## src/rtl/mips_pkg.sv

```systemverilog
// mips_pkg: shared types and constants for the MIPS memory subsystem.
// Provides bus widths, the arbiter FSM state and owner enums, and the
// grant-vector bit positions shared by the arbiter and its winner-select logic.
package mips_pkg;

  localparam int ADDR_W = 32;
  localparam int DATA_W = 32;

  // Width of the latency and starvation counters (legal limits are 1..15).
  localparam int CNT_W = 4;

  // Bit positions in the winner-select grant vector.
  localparam int GNT_IF = 0;
  localparam int GNT_D  = 1;

  typedef enum logic {
    ARB_IDLE = 1'b0,
    ARB_WAIT = 1'b1
  } arb_state_t;

  typedef enum logic {
    OWN_IF   = 1'b0,
    OWN_DATA = 1'b1
  } arb_owner_t;

endpackage

```

## src/rtl/mips_arb_pick.sv

```systemverilog
// mips_arb_pick: combinational winner select for the memory arbiter.
// Data requests beat fetches, except when a fetch has been passed over
// STARVE_MAX times in a row, in which case the fetch is forced through.
// Ports:
//   if_req, d_req   : pending requests
//   starve_cnt      : consecutive data wins while a fetch was waiting
//   grant           : one-hot winner (GNT_IF / GNT_D), zero if no request
//   starve_next     : counter value to load if this grant is taken
module mips_arb_pick
  import mips_pkg::*;
#(
  parameter int STARVE_MAX = 4
) (
  input  logic             if_req,
  input  logic             d_req,
  input  logic [CNT_W-1:0] starve_cnt,
  output logic [1:0]       grant,
  output logic [CNT_W-1:0] starve_next
);

  localparam logic [CNT_W-1:0] STARVE_TOP = CNT_W'(STARVE_MAX);

  logic if_forced;
  logic d_win;
  logic if_win;

  assign if_forced = if_req && (starve_cnt == STARVE_TOP);
  assign d_win     = d_req && !if_forced;
  assign if_win    = if_req && !d_win;

  always_comb begin
    grant         = '0;
    grant[GNT_IF] = if_win;
    grant[GNT_D]  = d_win;

    starve_next = starve_cnt;
    if (if_win) begin
      starve_next = '0;
    end else if (d_win && if_req && (starve_cnt != STARVE_TOP)) begin
      starve_next = starve_cnt + 1'b1;
    end
  end

endmodule

```

## src/rtl/mips_mem_arbiter.sv

```systemverilog
// mips_mem_arbiter: single-port memory arbiter between the fetch (IF) and
// load/store (D) ports of the MIPS pipeline.
// One transaction at a time: the accept cycle drives mem_* combinationally
// with mem_en=1, the FSM then waits MEM_LAT cycles, captures mem_rdata into
// the owner's rdata register, and pulses the owner's rvalid the cycle after.
// Ports:
//   clk, reset (async, active-low)
//   if_req/if_addr -> if_ready, if_rvalid, if_rdata
//   d_req/d_we/d_addr/d_wdata/d_be -> d_ready, d_rvalid, d_rdata
//   mem_en/mem_we/mem_addr/mem_wdata/mem_be -> memory, mem_rdata <- memory
//   busy : high while waiting on memory
module mips_mem_arbiter
  import mips_pkg::*;
#(
  parameter int MEM_LAT    = 2,
  parameter int STARVE_MAX = 4
) (
  input  logic                clk,
  input  logic                reset,
  input  logic                if_req,
  input  logic [ADDR_W-1:0]   if_addr,
  output logic                if_ready,
  output logic                if_rvalid,
  output logic [DATA_W-1:0]   if_rdata,
  input  logic                d_req,
  input  logic                d_we,
  input  logic [ADDR_W-1:0]   d_addr,
  input  logic [DATA_W-1:0]   d_wdata,
  input  logic [DATA_W/8-1:0] d_be,
  output logic                d_ready,
  output logic                d_rvalid,
  output logic [DATA_W-1:0]   d_rdata,
  output logic                mem_en,
  output logic                mem_we,
  output logic [ADDR_W-1:0]   mem_addr,
  output logic [DATA_W-1:0]   mem_wdata,
  output logic [DATA_W/8-1:0] mem_be,
  input  logic [DATA_W-1:0]   mem_rdata,
  output logic                busy
);

  localparam logic [CNT_W-1:0] LAT_LAST = CNT_W'(MEM_LAT);

  arb_state_t       state_reg, state_next;
  arb_owner_t       owner_reg, owner_next;
  logic [CNT_W-1:0] lat_cnt_reg, lat_cnt_next;
  logic [CNT_W-1:0] starve_cnt_reg, starve_cnt_next;
  logic             store_reg, store_next;
  logic [DATA_W-1:0] if_rdata_reg, d_rdata_reg;
  logic             if_rvalid_reg, d_rvalid_reg;

  logic [1:0]       grant;
  logic [CNT_W-1:0] starve_pick;
  logic             accept_if, accept_d, capture;

  mips_arb_pick #(
    .STARVE_MAX(STARVE_MAX)
  ) u_pick (
    .if_req     (if_req),
    .d_req      (d_req),
    .starve_cnt (starve_cnt_reg),
    .grant      (grant),
    .starve_next(starve_pick)
  );

  // Gating with reset keeps ready/mem_* at 0 while reset is held, since
  // these paths are combinational from the request inputs.
  assign accept_if = reset && (state_reg == ARB_IDLE) && grant[GNT_IF];
  assign accept_d  = reset && (state_reg == ARB_IDLE) && grant[GNT_D];
  assign capture   = (state_reg == ARB_WAIT) && (lat_cnt_reg == LAT_LAST);

  assign if_ready  = accept_if;
  assign d_ready   = accept_d;
  assign mem_en    = accept_if || accept_d;
  assign mem_we    = accept_d && d_we;
  assign mem_addr  = accept_d ? d_addr : (accept_if ? if_addr : '0);
  assign mem_wdata = accept_d ? d_wdata : '0;
  assign mem_be    = accept_d ? d_be : '0;

  assign busy      = (state_reg == ARB_WAIT);
  assign if_rvalid = if_rvalid_reg;
  assign d_rvalid  = d_rvalid_reg;
  assign if_rdata  = if_rdata_reg;
  assign d_rdata   = d_rdata_reg;

  always_comb begin
    state_next      = state_reg;
    owner_next      = owner_reg;
    lat_cnt_next    = lat_cnt_reg;
    starve_cnt_next = starve_cnt_reg;
    store_next      = store_reg;
    case (state_reg)
      ARB_IDLE: begin
        if (accept_if || accept_d) begin
          state_next      = ARB_WAIT;
          owner_next      = accept_d ? OWN_DATA : OWN_IF;
          store_next      = accept_d && d_we;
          lat_cnt_next    = CNT_W'(1);
          starve_cnt_next = starve_pick;
        end
      end
      ARB_WAIT: begin
        if (capture) begin
          state_next   = ARB_IDLE;
          lat_cnt_next = '0;
        end else begin
          lat_cnt_next = lat_cnt_reg + 1'b1;
        end
      end
      default: state_next = ARB_IDLE;
    endcase
  end

  always_ff @(posedge clk or negedge reset) begin
    if (!reset) begin
      state_reg      <= ARB_IDLE;
      owner_reg      <= OWN_IF;
      lat_cnt_reg    <= '0;
      starve_cnt_reg <= '0;
      store_reg      <= 1'b0;
      if_rdata_reg   <= '0;
      d_rdata_reg    <= '0;
      if_rvalid_reg  <= 1'b0;
      d_rvalid_reg   <= 1'b0;
    end else begin
      state_reg      <= state_next;
      owner_reg      <= owner_next;
      lat_cnt_reg    <= lat_cnt_next;
      starve_cnt_reg <= starve_cnt_next;
      store_reg      <= store_next;
      if_rvalid_reg  <= capture && (owner_reg == OWN_IF);
      d_rvalid_reg   <= capture && (owner_reg == OWN_DATA);
      if (capture && (owner_reg == OWN_IF)) begin
        if_rdata_reg <= mem_rdata;
      end
      if (capture && (owner_reg == OWN_DATA)) begin
        d_rdata_reg <= store_reg ? '0 : mem_rdata;
      end
    end
  end

endmodule

```

## config.mk

```make
export PLATFORM = ihp-sg13g2
export DESIGN_NAME = mips_mem_arbiter
export DESIGN_NICKNAME = d
export VERILOG_FILES = /design/src/rtl/mips_pkg.sv /design/src/rtl/mips_arb_pick.sv /design/src/rtl/mips_mem_arbiter.sv
export SDC_FILE = /design/constraint.sdc
export NUM_CORES = 1
export LEC_CHECK = 0
export ABC_AREA = 1
export BUFFER_PORTS_ARGS = -buffer_cell sg13g2_buf_2
export CAP_MARGIN = 20
export CORE_ASPECT_RATIO = 0.6
export CORE_MARGIN = 20
export CORE_UTILIZATION = 49
export CTS_BUF_LIST = sg13g2_buf_8
export DETAILED_ROUTE_END_ITERATION = 7
export PLACE_DENSITY = 0.88
export RECOVER_POWER = 25
export SYNTH_ARGS = -nofsm -noshare
export SYNTH_HDL_FRONTEND = slang
export SYNTH_SLANG_ARGS = --single-unit
export TNS_END_PERCENT = 30
```

## constraint.sdc

```tcl
create_clock -name clk -period 1.6 [get_ports clk]
set_input_delay 0.08 -clock clk [delete_from_list [all_inputs] [get_ports clk]]
set_output_delay 0.08 -clock clk [all_outputs]
set_load 0.01 [all_outputs]
```

==> summary.md, run 1 <==
| Metric | Value |
|---|---|
| Status | finished with violations |
| Violated checks | max-fanout violations |
| Critical Path AT | 1360 ps |
| Chip width | 193.7 µm |
| Area Overhead vs Synth | 44.13% |
| GR Util All Layers | 11.16% |
| ANT cells | 0 |
| Logic pwr share | 28.0% |
| Most common cell after layout, fill and taps aside | buf_2 |
| Skew final | 4.958 ps |
| Switch share | 25.44% |
| Starting density of the core | 52.20% |
| Setup-failing EPs final | 0 |
| RSZ-0062 raised after global routing | no |
| CTS tree | done |
| Routed len/inst | 28.88 µm |
| Crit start category | register |
| Clk sinks | 77 |
| Skew-Pair Late Insertion Delay | 220 ps |
| Setup TNS Final | 0 ps |
| Max_slew headroom | 90.67% |
| Part of the cycle the worst path needs | 90.00% |
| Synth Cell Area | 6949 µm² |
| I/O pin count | 276 |
| P_leak | 285.5 nW |
| Number of buffers created by CTS | 17 |
| # DRC | 0 |
| Commonest cells after routing, fill and taps aside | buf_2, buf_1, dfrbpq_1 |
| Syn Inst Count | 420 |
| Core area | 13310 µm² |
| P_sw | 1.932 mW |
| Syn_area_per_cell | 16.55 µm² |
| Slew at the pin with the worst max-slew slack | 234.0 ps |
| Final setup margin | 160.0 ps |
| Vias | 3987 |
| Slew Viols, Final | 0 |
| Cell taking the most area after synthesis | dfrbpq_1 |
| DR iter-0 viols | 192 |
| Post-Syn Nets | 557 |
| Initial antenna violation count | 0 |
| Top_reg_cell synth | dfrbpq_1 |
| Yosys Warn Count | 1 |
| Synth area leaders | dfrbpq_1, o21ai_1, mux2_1 |
| GPL Wtd Cong | 0.6106 |
| Final Hold Fails | 0 |
| PD cells | 758.3 nW/µm² |
| Initial DRT Pass Iterations | 4 |
| Kind of critical path | reg2out |
| Clk pwr share | 16.6% |
| Vias per cell | 5.323 |
| Grt total ovfl | 0 |
| Antenna-violating nets left | 0 |
| Synth top area share | 54.28% |
| Fill cells | 606 |
| Root buffer cell | buf_8 |
| H-tree levels | 4 |
| Metal3 WL post-DR | 8549 µm |
| Tmin final | 1440 ps |
| Port bufs | 275 |
| Clock Path Buffers | 2 |
| Peak VDD IR | 0.02375 V |
| Vias in the first global route | 4147 |
| Max-fanout violation count | 1 |
| Critical Path RT | 1520 ps |
| Critical Path End Type | primary output |
| Metal2 WL | 12670 µm |
| Pint | 5.663 mW |
| Seq pwr share | 55.4% |
| Final nets | 885 |
| R2r worst-path depth | 9 |
| Layout cell share with drive strength beyond 1 | 36.18% |
| Largest net degree at the start of global routing | 17 |
| Metal4 Wirelength | 412 µm |
| Routed WL | 21630 µm |
| Worst Hold Depth | 3 |
| Die ar. | 25620 µm² |
| Max Cap Viol | 0 |
| Synthesized flop and latch total | 77 |
| Hold Path Class | in2reg |
| Achievable frequency | 694.4 MHz |
| HPWL after detailed placement | 18540 µm |
| Chip height | 132.2 µm |
| Synth unique cells | 27 |
| Pre-CTS setup slack | 38.67 ps |
| CP max FO | 8 |
| Final core occ | 75.24% |
| Tap Cells | 0 |
| Reg clk slew, reported paths | 30 ps |
| Seq/Total Area, Yosys | 54.28% |
| FP Rows | 23 |
| Global-route wire length before repair | 31520 µm |
power groups by stage:
stage          Clock (mW)  Combinational, mW  Sequential (mW)
2_1_floorplan           0              0.949             4.29
3_3_place_gp            0               2.17             4.20
3_5_place_dp            0               2.26             4.22
4_1_cts              1.28               2.26             4.22
5_1_grt              1.34               2.34             4.27
6_report             1.26               2.13             4.21
critical path, stage by stage (launching register included):
cell	delay, ps
dfrbpq_1	210
nor2_1	80
nand3_1	130
nand2_1	90
nand2_2	110
buf_1	130
buf_1	150
o21ai_1	120
buf_2	120
layout make-up:
cell class,instances,area [µm²],share of cell area (%)
Clock inverter,3,16.33,0.1630
Sequential cell,77,3774,37.68
Inverter,74,419.1,4.185
Multi-Input combinational cell,245,2475,24.71
Timing Repair Buffer,333,2930,29.26
Clock buffer,17,401.0,4.004
logic make-up (layout without fill, tap and decap cells):
kind of cell / Yosys count / after routing / share of synthesized area [%]
mux: 32 / 32 / 8.433
xor+xnor: 1 / 1 / 0.2089
buf+inv: 98 / 427 / 10.10
flops: 77 / 77 / 54.28
compound gates: 72 / 72 / 9.452
simple gates: 140 / 140 / 17.52
final timing paths:
check,slack (ps),to,startpoint
worst max register to register,320,d_rdata[29],busy
worst max-delay path,160,mem_addr[26],starve_cnt_reg[0]
max in group asynchronous,580,d_rdata[25],reset
worst min-delay path,40,d_rdata[11],mem_rdata[11]
worst min register to register,290,d_rdata[12],d_rdata[12]
min in group asynchronous,320,if_rdata[9],reset
synth_stat cells (4+ instances only):
library cell	n
buf_2	11
nand4_1	4
buf_1	7
dfrbpq_1	77
mux2_1	29
buf_8	5
o21ai_1	67
nand3_1	37
a21oi_1	4
nor2b_1	38
nand2_1	40
nor3_1	5
inv_1	71
nor2_1	6
routing by layer:
layer   share of wire [%]  track usage, %  vias up
Metal1                  -               -     2069
Metal2                 59           29.83     1840
Metal3                 40           16.14       78
Metal4                1.9          0.1216        0
Metal5                  0               0        -
what timing repair did:
item | in CTS | in global routing
setup endpoints to repair | 0 | 26
hold buffers | 0 | 0
setup buffers | 0 | 2
resized for setup | 0 | 4
per-stage QoR:
stage | hold slack, ps | std cells | area (µm²) | power, mW
2_1_floorplan | 177.0 | 420 | 6949 | 5.243
3_3_place_gp | 258.4 | 725 | 9645 | 6.365
3_5_place_dp | 262.9 | 727 | 9660 | 6.473
4_1_cts | 21.62 | 747 | 10080 | 7.756
5_1_grt | 19.92 | 749 | 10020 | 7.960
6_report | 35.90 | 749 | 10020 | 7.595
Note: power is estimated with default switching activity, not from simulation.
==> run 2, diff against run 1 <==
Settings changed: GPL_TIMING_DRIVEN from default to 0, PLACE_DENSITY 0.88 to 0.9.
==> summary.md, run 2 (same netlist as run 1, synthesis figures left out) <==
| Metric | Value |
|---|---|
| Metal3 WL post-DR | 9311 µm (+8.9%) |
| Placed cells | 731 (+0.55%) |
| Vias in the first global route | 4184 (+0.89%) |
| Kind of critical path | reg2reg |
| Routed WL | 22440 µm (+3.7%) |
| DR iter-0 viols | 216 (+13%) |
| Non-Filler Instances | 749 (unchanged) |
| Starting density of the core | 52.20% (unchanged) |
| H-tree levels | 4 (unchanged) |
| Metal2 WL | 12500 µm (-1.3%) |
| Core area | 13310 µm² (unchanged) |
| Total power | 7.679 mW (+1.1%) |
| GR Util All Layers | 11.34% (+0.18 points) |
| Max_slew headroom | 88.46% (-2.2 points) |
| Chip width | 193.7 µm (unchanged) |
| Most common cell after layout, fill and taps aside | buf_2 |
| Critical Path AT | 1570 ps (+210 ps) |
| Clk sinks | 77 (unchanged) |
| P_leak | 277.2 nW (-2.9%) |
| Pre-CTS setup slack | -329.8 ps (-368.5 ps) |
| Violated checks | max-fanout violations |
| Critical Path End Type | register |
| FP Rows | 23 (unchanged) |
| Port bufs | 275 (unchanged) |
| Cell area after layout | 10080 µm² (+0.65%) |
| Crit start category | register |
| Reg clk slew, reported paths | 30 ps (about the same) |
| Tmin final | 1473 ps (+32.77 ps) |
| Skew final | 3.388 ps (-1.570 ps) |
| Max Cap Viol | 0 (unchanged) |
| Hold_ws | 35.44 ps (-0.4617 ps) |
| Final setup margin | 127.2 ps (-32.77 ps) |
| Chip height | 132.2 µm (unchanged) |
| ANT cells | 0 (unchanged) |
| Achievable frequency | 679.0 MHz (-2.2%) |
| Vias | 4091 (+2.6%) |
| Critical Path RT | 1690 ps (+170 ps) |
| CP max FO | 8 (unchanged) |
| Tap Cells | 0 (unchanged) |
| Peak VDD IR | 0.008716 V (-63%) |
| HPWL after detailed placement | 19240 µm (+3.7%) |
| Slew at the pin with the worst max-slew slack | 289.3 ps (+55.28 ps) |
| Setup TNS Final | 0 ps (unchanged) |
| Initial DRT Pass Iterations | 5 (+1) |
| PD cells | 761.7 nW/µm² (+0.45%) |
| Clock Path Buffers | 2 (unchanged) |
| Final core occ | 75.73% (+0.49 points) |
| Number of buffers created by CTS | 17 (unchanged) |
| Initial antenna violation count | 0 (unchanged) |
| Grt total ovfl | 0 (unchanged) |
| Status | finished with violations |
| Max-fanout violation count | 1 (unchanged) |
| Hold Path Class | in2reg |
| Final nets | 885 (unchanged) |
| Routed len/inst | 29.96 µm (+3.7%) |
| CTS tree | done |
| # DRC | 0 (unchanged) |
| Root buffer cell | buf_8 |
| Skew-Pair Late Insertion Delay | 220 ps (about the same) |
| RSZ-0062 raised after global routing | no |
| Part of the cycle the worst path needs | 92.05% (+2.0 points) |
| Commonest cells after routing, fill and taps aside | buf_2, dfrbpq_1, inv_1 |
| Area Overhead vs Synth | 45.07% |
| Vias per cell | 5.462 (+2.6%) |
| Final Hold Fails | 0 (unchanged) |
| GPL Wtd Cong | 0.6218 (+1.8%) |
| Metal4 Wirelength | 622 µm (+51%) |
| Antenna-violating nets left | 0 (unchanged) |
| Slew Viols, Final | 0 (unchanged) |
| Global-route wire length before repair | 32020 µm (+1.6%) |
| I/O pin count | 276 (unchanged) |
| Largest net degree at the start of global routing | 17 (unchanged) |
| Placed inst area | 9705 µm² (+0.47%) |
| Die ar. | 25620 µm² (unchanged) |
| Layout cell share with drive strength beyond 1 | 40.19% (+4.0 points) |
| Setup-failing EPs final | 0 (unchanged) |
-- run 2: what timing repair did --
item	4_1_cts	5_1_grt
pin swaps	0	1
gates resized for setup	2	6
endpoints found under the setup margin	61	24
hold buffers	0	0
hold endpoints to repair	0	0
setup buffers	0	0
-- run 2: final cells by class --
type | instances | area (µm²)
inverters | 74 | 419.1
fillers | 622 | 3231
repair buffers | 309 | 2713
plain buffers | 24 | 283.0
multi-input cells | 245 | 2475
flip-flops and latches | 77 | 3774
clock inverters | 3 | 16.33
clock buffers | 17 | 401.0
-- run 2: worst max-delay path, stage by stage (launching register included) --
cell and delay (ps):
dfrbpq_2 250, inv_8 50, nor3_2 80, nand2_2 90, nor2_2 230, buf_8 150
buf_1 250, mux2_1 250
-- run 2: per-layer routing --
metal | up-vias | share of wire (%) | GRT usage [%]
Metal1 | 2061 | - | -
Metal3 | 109 | 41 | 17.47
Metal4 | 0 | 2.8 | 0
Metal5 | - | 0 | 0
Metal2 | 1921 | 56 | 29.09
-- run 2: worst paths after layout --
check	cells after the start	slack, ps	endpoint	from
max in group asynchronous	4	630	if_rdata[24]	reset
max	7	130	if_rdata[6]	busy
min	3	40	d_rdata[17]	mem_rdata[17]
min reg2reg	2	290	d_rdata[12]	d_rdata[12]
max reg2reg	7	130	if_rdata[6]	busy
min in group asynchronous	1	130	if_rdata[9]	reset
-- run 2: power by group --
group / switching, mW / total (mW) / internal, mW
Clock: 0.486 / 1.26 / 0.777
Sequential: 0.352 / 4.20 / 3.85
Combinational: 1.13 / 2.21 / 1.08
Total: 1.97 / 7.68 / 5.71
==> run 3, diff against run 2 <==
Settings changed: CORE_UTILIZATION 49 to 51, PLACE_DENSITY 0.9 to 0.89, SYNTH_HIERARCHICAL from default to 1.
==> summary.md, run 3 <==
| Metric | Value |
|---|---|
| Status | finished with violations |
| Violated checks | max-fanout violations |
| Vias per cell | 5.405 (-1.0%) |
| Setup TNS Final | 0 ps (unchanged) |
| Grt total ovfl | 0 (unchanged) |
| Synthesized flop and latch total | 77 (unchanged) |
| Slew Viols, Final | 0 (unchanged) |
| Chip height | 137.3 µm (+3.8%) |
| P_sw | 2.677 mW (+36%) |
| Reg area | 3776 µm² (about the same) |
| FP Rows | 25 (+8.7%) |
| Cell taking the most area after synthesis | dfrbpq_1 |
| Kind of critical path | reg2reg |
| Yosys Warn Count | 4 (+3) |
| H-tree levels | 4 (unchanged) |
| HPWL after detailed placement | 21960 µm (+14%) |
| GRT Metal2 Usage | 27.21% (-1.9 points) |
| Max Cap Viol | 0 (unchanged) |
| Initial antenna violation count | 0 (unchanged) |
| Antenna-violating nets left | 0 (unchanged) |
| Skew-Pair Late Insertion Delay | 230 ps (about the same) |
| Reg clk slew, reported paths | 30 ps (about the same) |
| Syn_area_per_cell | 13.43 µm² (-19%) |
| Critical Path RT | 1700 ps (about the same) |
| Most instantiated cells after synthesis | nand2_1, inv_1, dfrbpq_1 |
| Clk sinks | 77 (unchanged) |
| Critical Path AT | 1640 ps (+70 ps) |
| Pint | 5.881 mW (+3.0%) |
| Multi-input logic area | 3290 µm² (+33%) |
| Worst-path cell chain | buf_8, inv_4, nor3_2, buf_8, buf_1, buf_2, buf_1, nand4_1, nand2_1 |
| Fill cells | 739 (+19%) |
| Slew at the pin with the worst max-slew slack | 241.8 ps (-47.52 ps) |
| Switch share | 31.28% (+5.7 points) |
| Top_reg_cell synth | dfrbpq_1 |
| Area Overhead vs Synth | 42.38% |
| Tap Cells | 0 (unchanged) |
| GPL Wtd Cong | 0.6522 (+4.9%) |
| Post-Syn Nets | 736 (+32%) |
| Achievable frequency | 651.5 MHz (-4.1%) |
| Core area | 15290 µm² (+15%) |
| Vias in the first global route | 5213 (+25%) |
| Part of the cycle the worst path needs | 95.94% (+3.9 points) |
| Number of buffers created by CTS | 17 (unchanged) |
| Clk pwr share | 15.1% (-1.3 points) |
| CP max FO | 8 (unchanged) |
| Skew final | 7.735 ps (+4.347 ps) |
| Routed WL | 26030 µm (+16%) |
| Starting density of the core | 52.63% (+0.43 points) |
| Crit-path max cell delay | 200 ps (-50 ps) |
| Synth area leaders | dfrbpq_1, nand2_1, nand4_1 |
| Final nets | 1091 (+23%) |
| Clock Path Buffers | 2 (unchanged) |
| Crit start category | register |
| Synth Cell Area | 8045 µm² (+16%) |
| Final Hold Fails | 0 (unchanged) |
| Layout cell share with drive strength beyond 1 | 33.93% (-6.3 points) |
| Port bufs | 275 (unchanged) |
| Routed len/inst | 27.25 µm (-9.0%) |
| I/O pin count | 276 (unchanged) |
| Final core occ | 74.93% (-0.79 points) |
| Seq pwr share | 48.8% (-5.9 points) |
| Setup-failing EPs final | 0 (unchanged) |
| Metal3 Use GR | 21.66% (+4.2 points) |
| Commonest cells after routing, fill and taps aside | buf_2, nand2_1, buf_1 |
| Tmin final | 1535 ps (+62.25 ps) |
| Most Crowded Layer GR | Metal2 |
| Top-count cell post-synth | nand2_1 |
| Metal4 usage | 0% (unchanged) |
| Die ar. | 27750 µm² (+8.3%) |
| Max-fanout violation count | 1 (unchanged) |
| Synth unique cells | 22 (-19%) |
| P_leak | 320.1 nW (+15%) |
| PD cells | 747.2 nW/µm² (-1.9%) |
| Pre-CTS setup slack | -96.14 ps (+233.7 ps) |
| Vias | 5162 (+26%) |
| CTS tree | done |
| CP max stage cell | dfrbpq_1 |
| DR iter-0 viols | 242 (+12%) |
| Most common cell after layout, fill and taps aside | buf_2 |
| Syn Inst Count | 599 (+43%) |
| GR Util All Layers | 12.08% (+0.74 points) |
| Hold Path Class | in2reg |
| Final setup margin | 64.96 ps (-62.25 ps) |
| Synth top area share | 46.89% (-7.4 points) |
| Global-route wire length before repair | 37880 µm (+18%) |
| Logic pwr share | 36.2% (+7.4 points) |
| Initial DRT Pass Iterations | 4 (-1) |
| Total power | 8.559 mW (+11%) |
| # DRC | 0 (unchanged) |
| Critical Path End Type | register |
| Max_slew headroom | 90.36% (+1.9 points) |
| Peak VDD IR | 0.01347 V (+55%) |
| ANT cells | 0 (unchanged) |
| Seq/Total Area, Yosys | 46.89% (-7.4 points) |
| Root buffer cell | buf_8 |
| Largest net degree at the start of global routing | 17 (unchanged) |
| Chip width | 202.1 µm (+4.3%) |
==> run 3: cell count changes after synthesis, moves of 4 or more <==
cell | previous run | this run
nand2_1 | 40 | 179
nand4_1 | 4 | 64
nor2_1 | 6 | 38
mux2_1 | 29 | 0
o21ai_1 | 67 | 39
nand3_1 | 37 | 11
inv_1 | 71 | 84
buf_1 | 7 | 19
buf_2 | 11 | 19
buf_4 | 1 | 6
nor3_1 | 5 | 1
==> run 3: area by class of cell <==
class                           count  share of cell area, %
Buffer                             48                  4.514
Sequential cell                    77                  32.96
Clock inverter                      3                 0.1426
Multi-Input combinational cell    386                  28.72
Clock buffer                       17                  3.501
Timing Repair Buffer              337                  25.91
Inverter                           87                  4.245
==> run 3: worst paths after layout <==
check	slack [ps]	to	cells after the start	from
max	60	if_rdata[18]	9	busy
min	30	if_rdata[22]	3	mem_rdata[22]
max reg2reg	60	if_rdata[18]	9	busy
min reg2reg	290	if_rdata[16]	2	if_rdata[16]
max in group asynchronous	750	d_rdata[24]	4	reset
min in group asynchronous	200	if_rdata[3]	2	reset
==> run 3: power groups by stage <==
stage / registers (mW) / logic, mW / clock network [mW]
5_1_grt: 4.24 / 3.36 / 1.37
3_5_place_dp: 4.18 / 3.08 / 0
4_1_cts: 4.18 / 3.11 / 1.30
3_3_place_gp: 4.16 / 2.83 / 0
2_1_floorplan: 4.30 / 1.40 / 0
6_report: 4.18 / 3.09 / 1.29
==> run 3: worst max-delay path, delay by kind of cell, from the launching register on <==
| kind | cells | cell delay [ps] |
|---|---|---|
| buf+inv | 6 | 780 |
| simple gates | 3 | 420 |
| flops | 1 | 200 |
==> run 3: routing by layer <==
layer | wire length [µm] | share of wire, %
Metal5 | 0 | 0
Metal2 | 12820 | 49
Metal3 | 12590 | 48
Metal4 | 620 | 2.4
==> run 3: cells by family (layout without fill, tap and decap cells) <==
group	Yosys count	in the layout	synth area share [%]
and+or+nand+nor	339	339	35.09
xor gates and xnor gates	4	4	0.7217
AOI/OAI and AO/OA	43	43	4.894
buffers and inverters	136	492	12.40
DFF	77	77	46.89
==> run 3: metrics by stage <==
step	cell area (µm²)	hold WS, ps	cells
2_1_floorplan	8045	177.0	599
3_3_place_gp	10540	263.6	874
3_5_place_dp	10920	263.9	927
4_1_cts	11390	15.99	950
5_1_grt	11450	12.70	955
6_report	11450	31.05	955
==> run 3: repair_timing <==
| item | 4_1_cts | 5_1_grt |
|---|---|---|
| endpoints found under the setup margin | 25 | 44 |
| pin swaps | 2 | 4 |
| hold buffers | 0 | 0 |
| setup buffers | 4 | 5 |
| cloned | 0 | 0 |
| gates resized for setup | 9 | 16 |
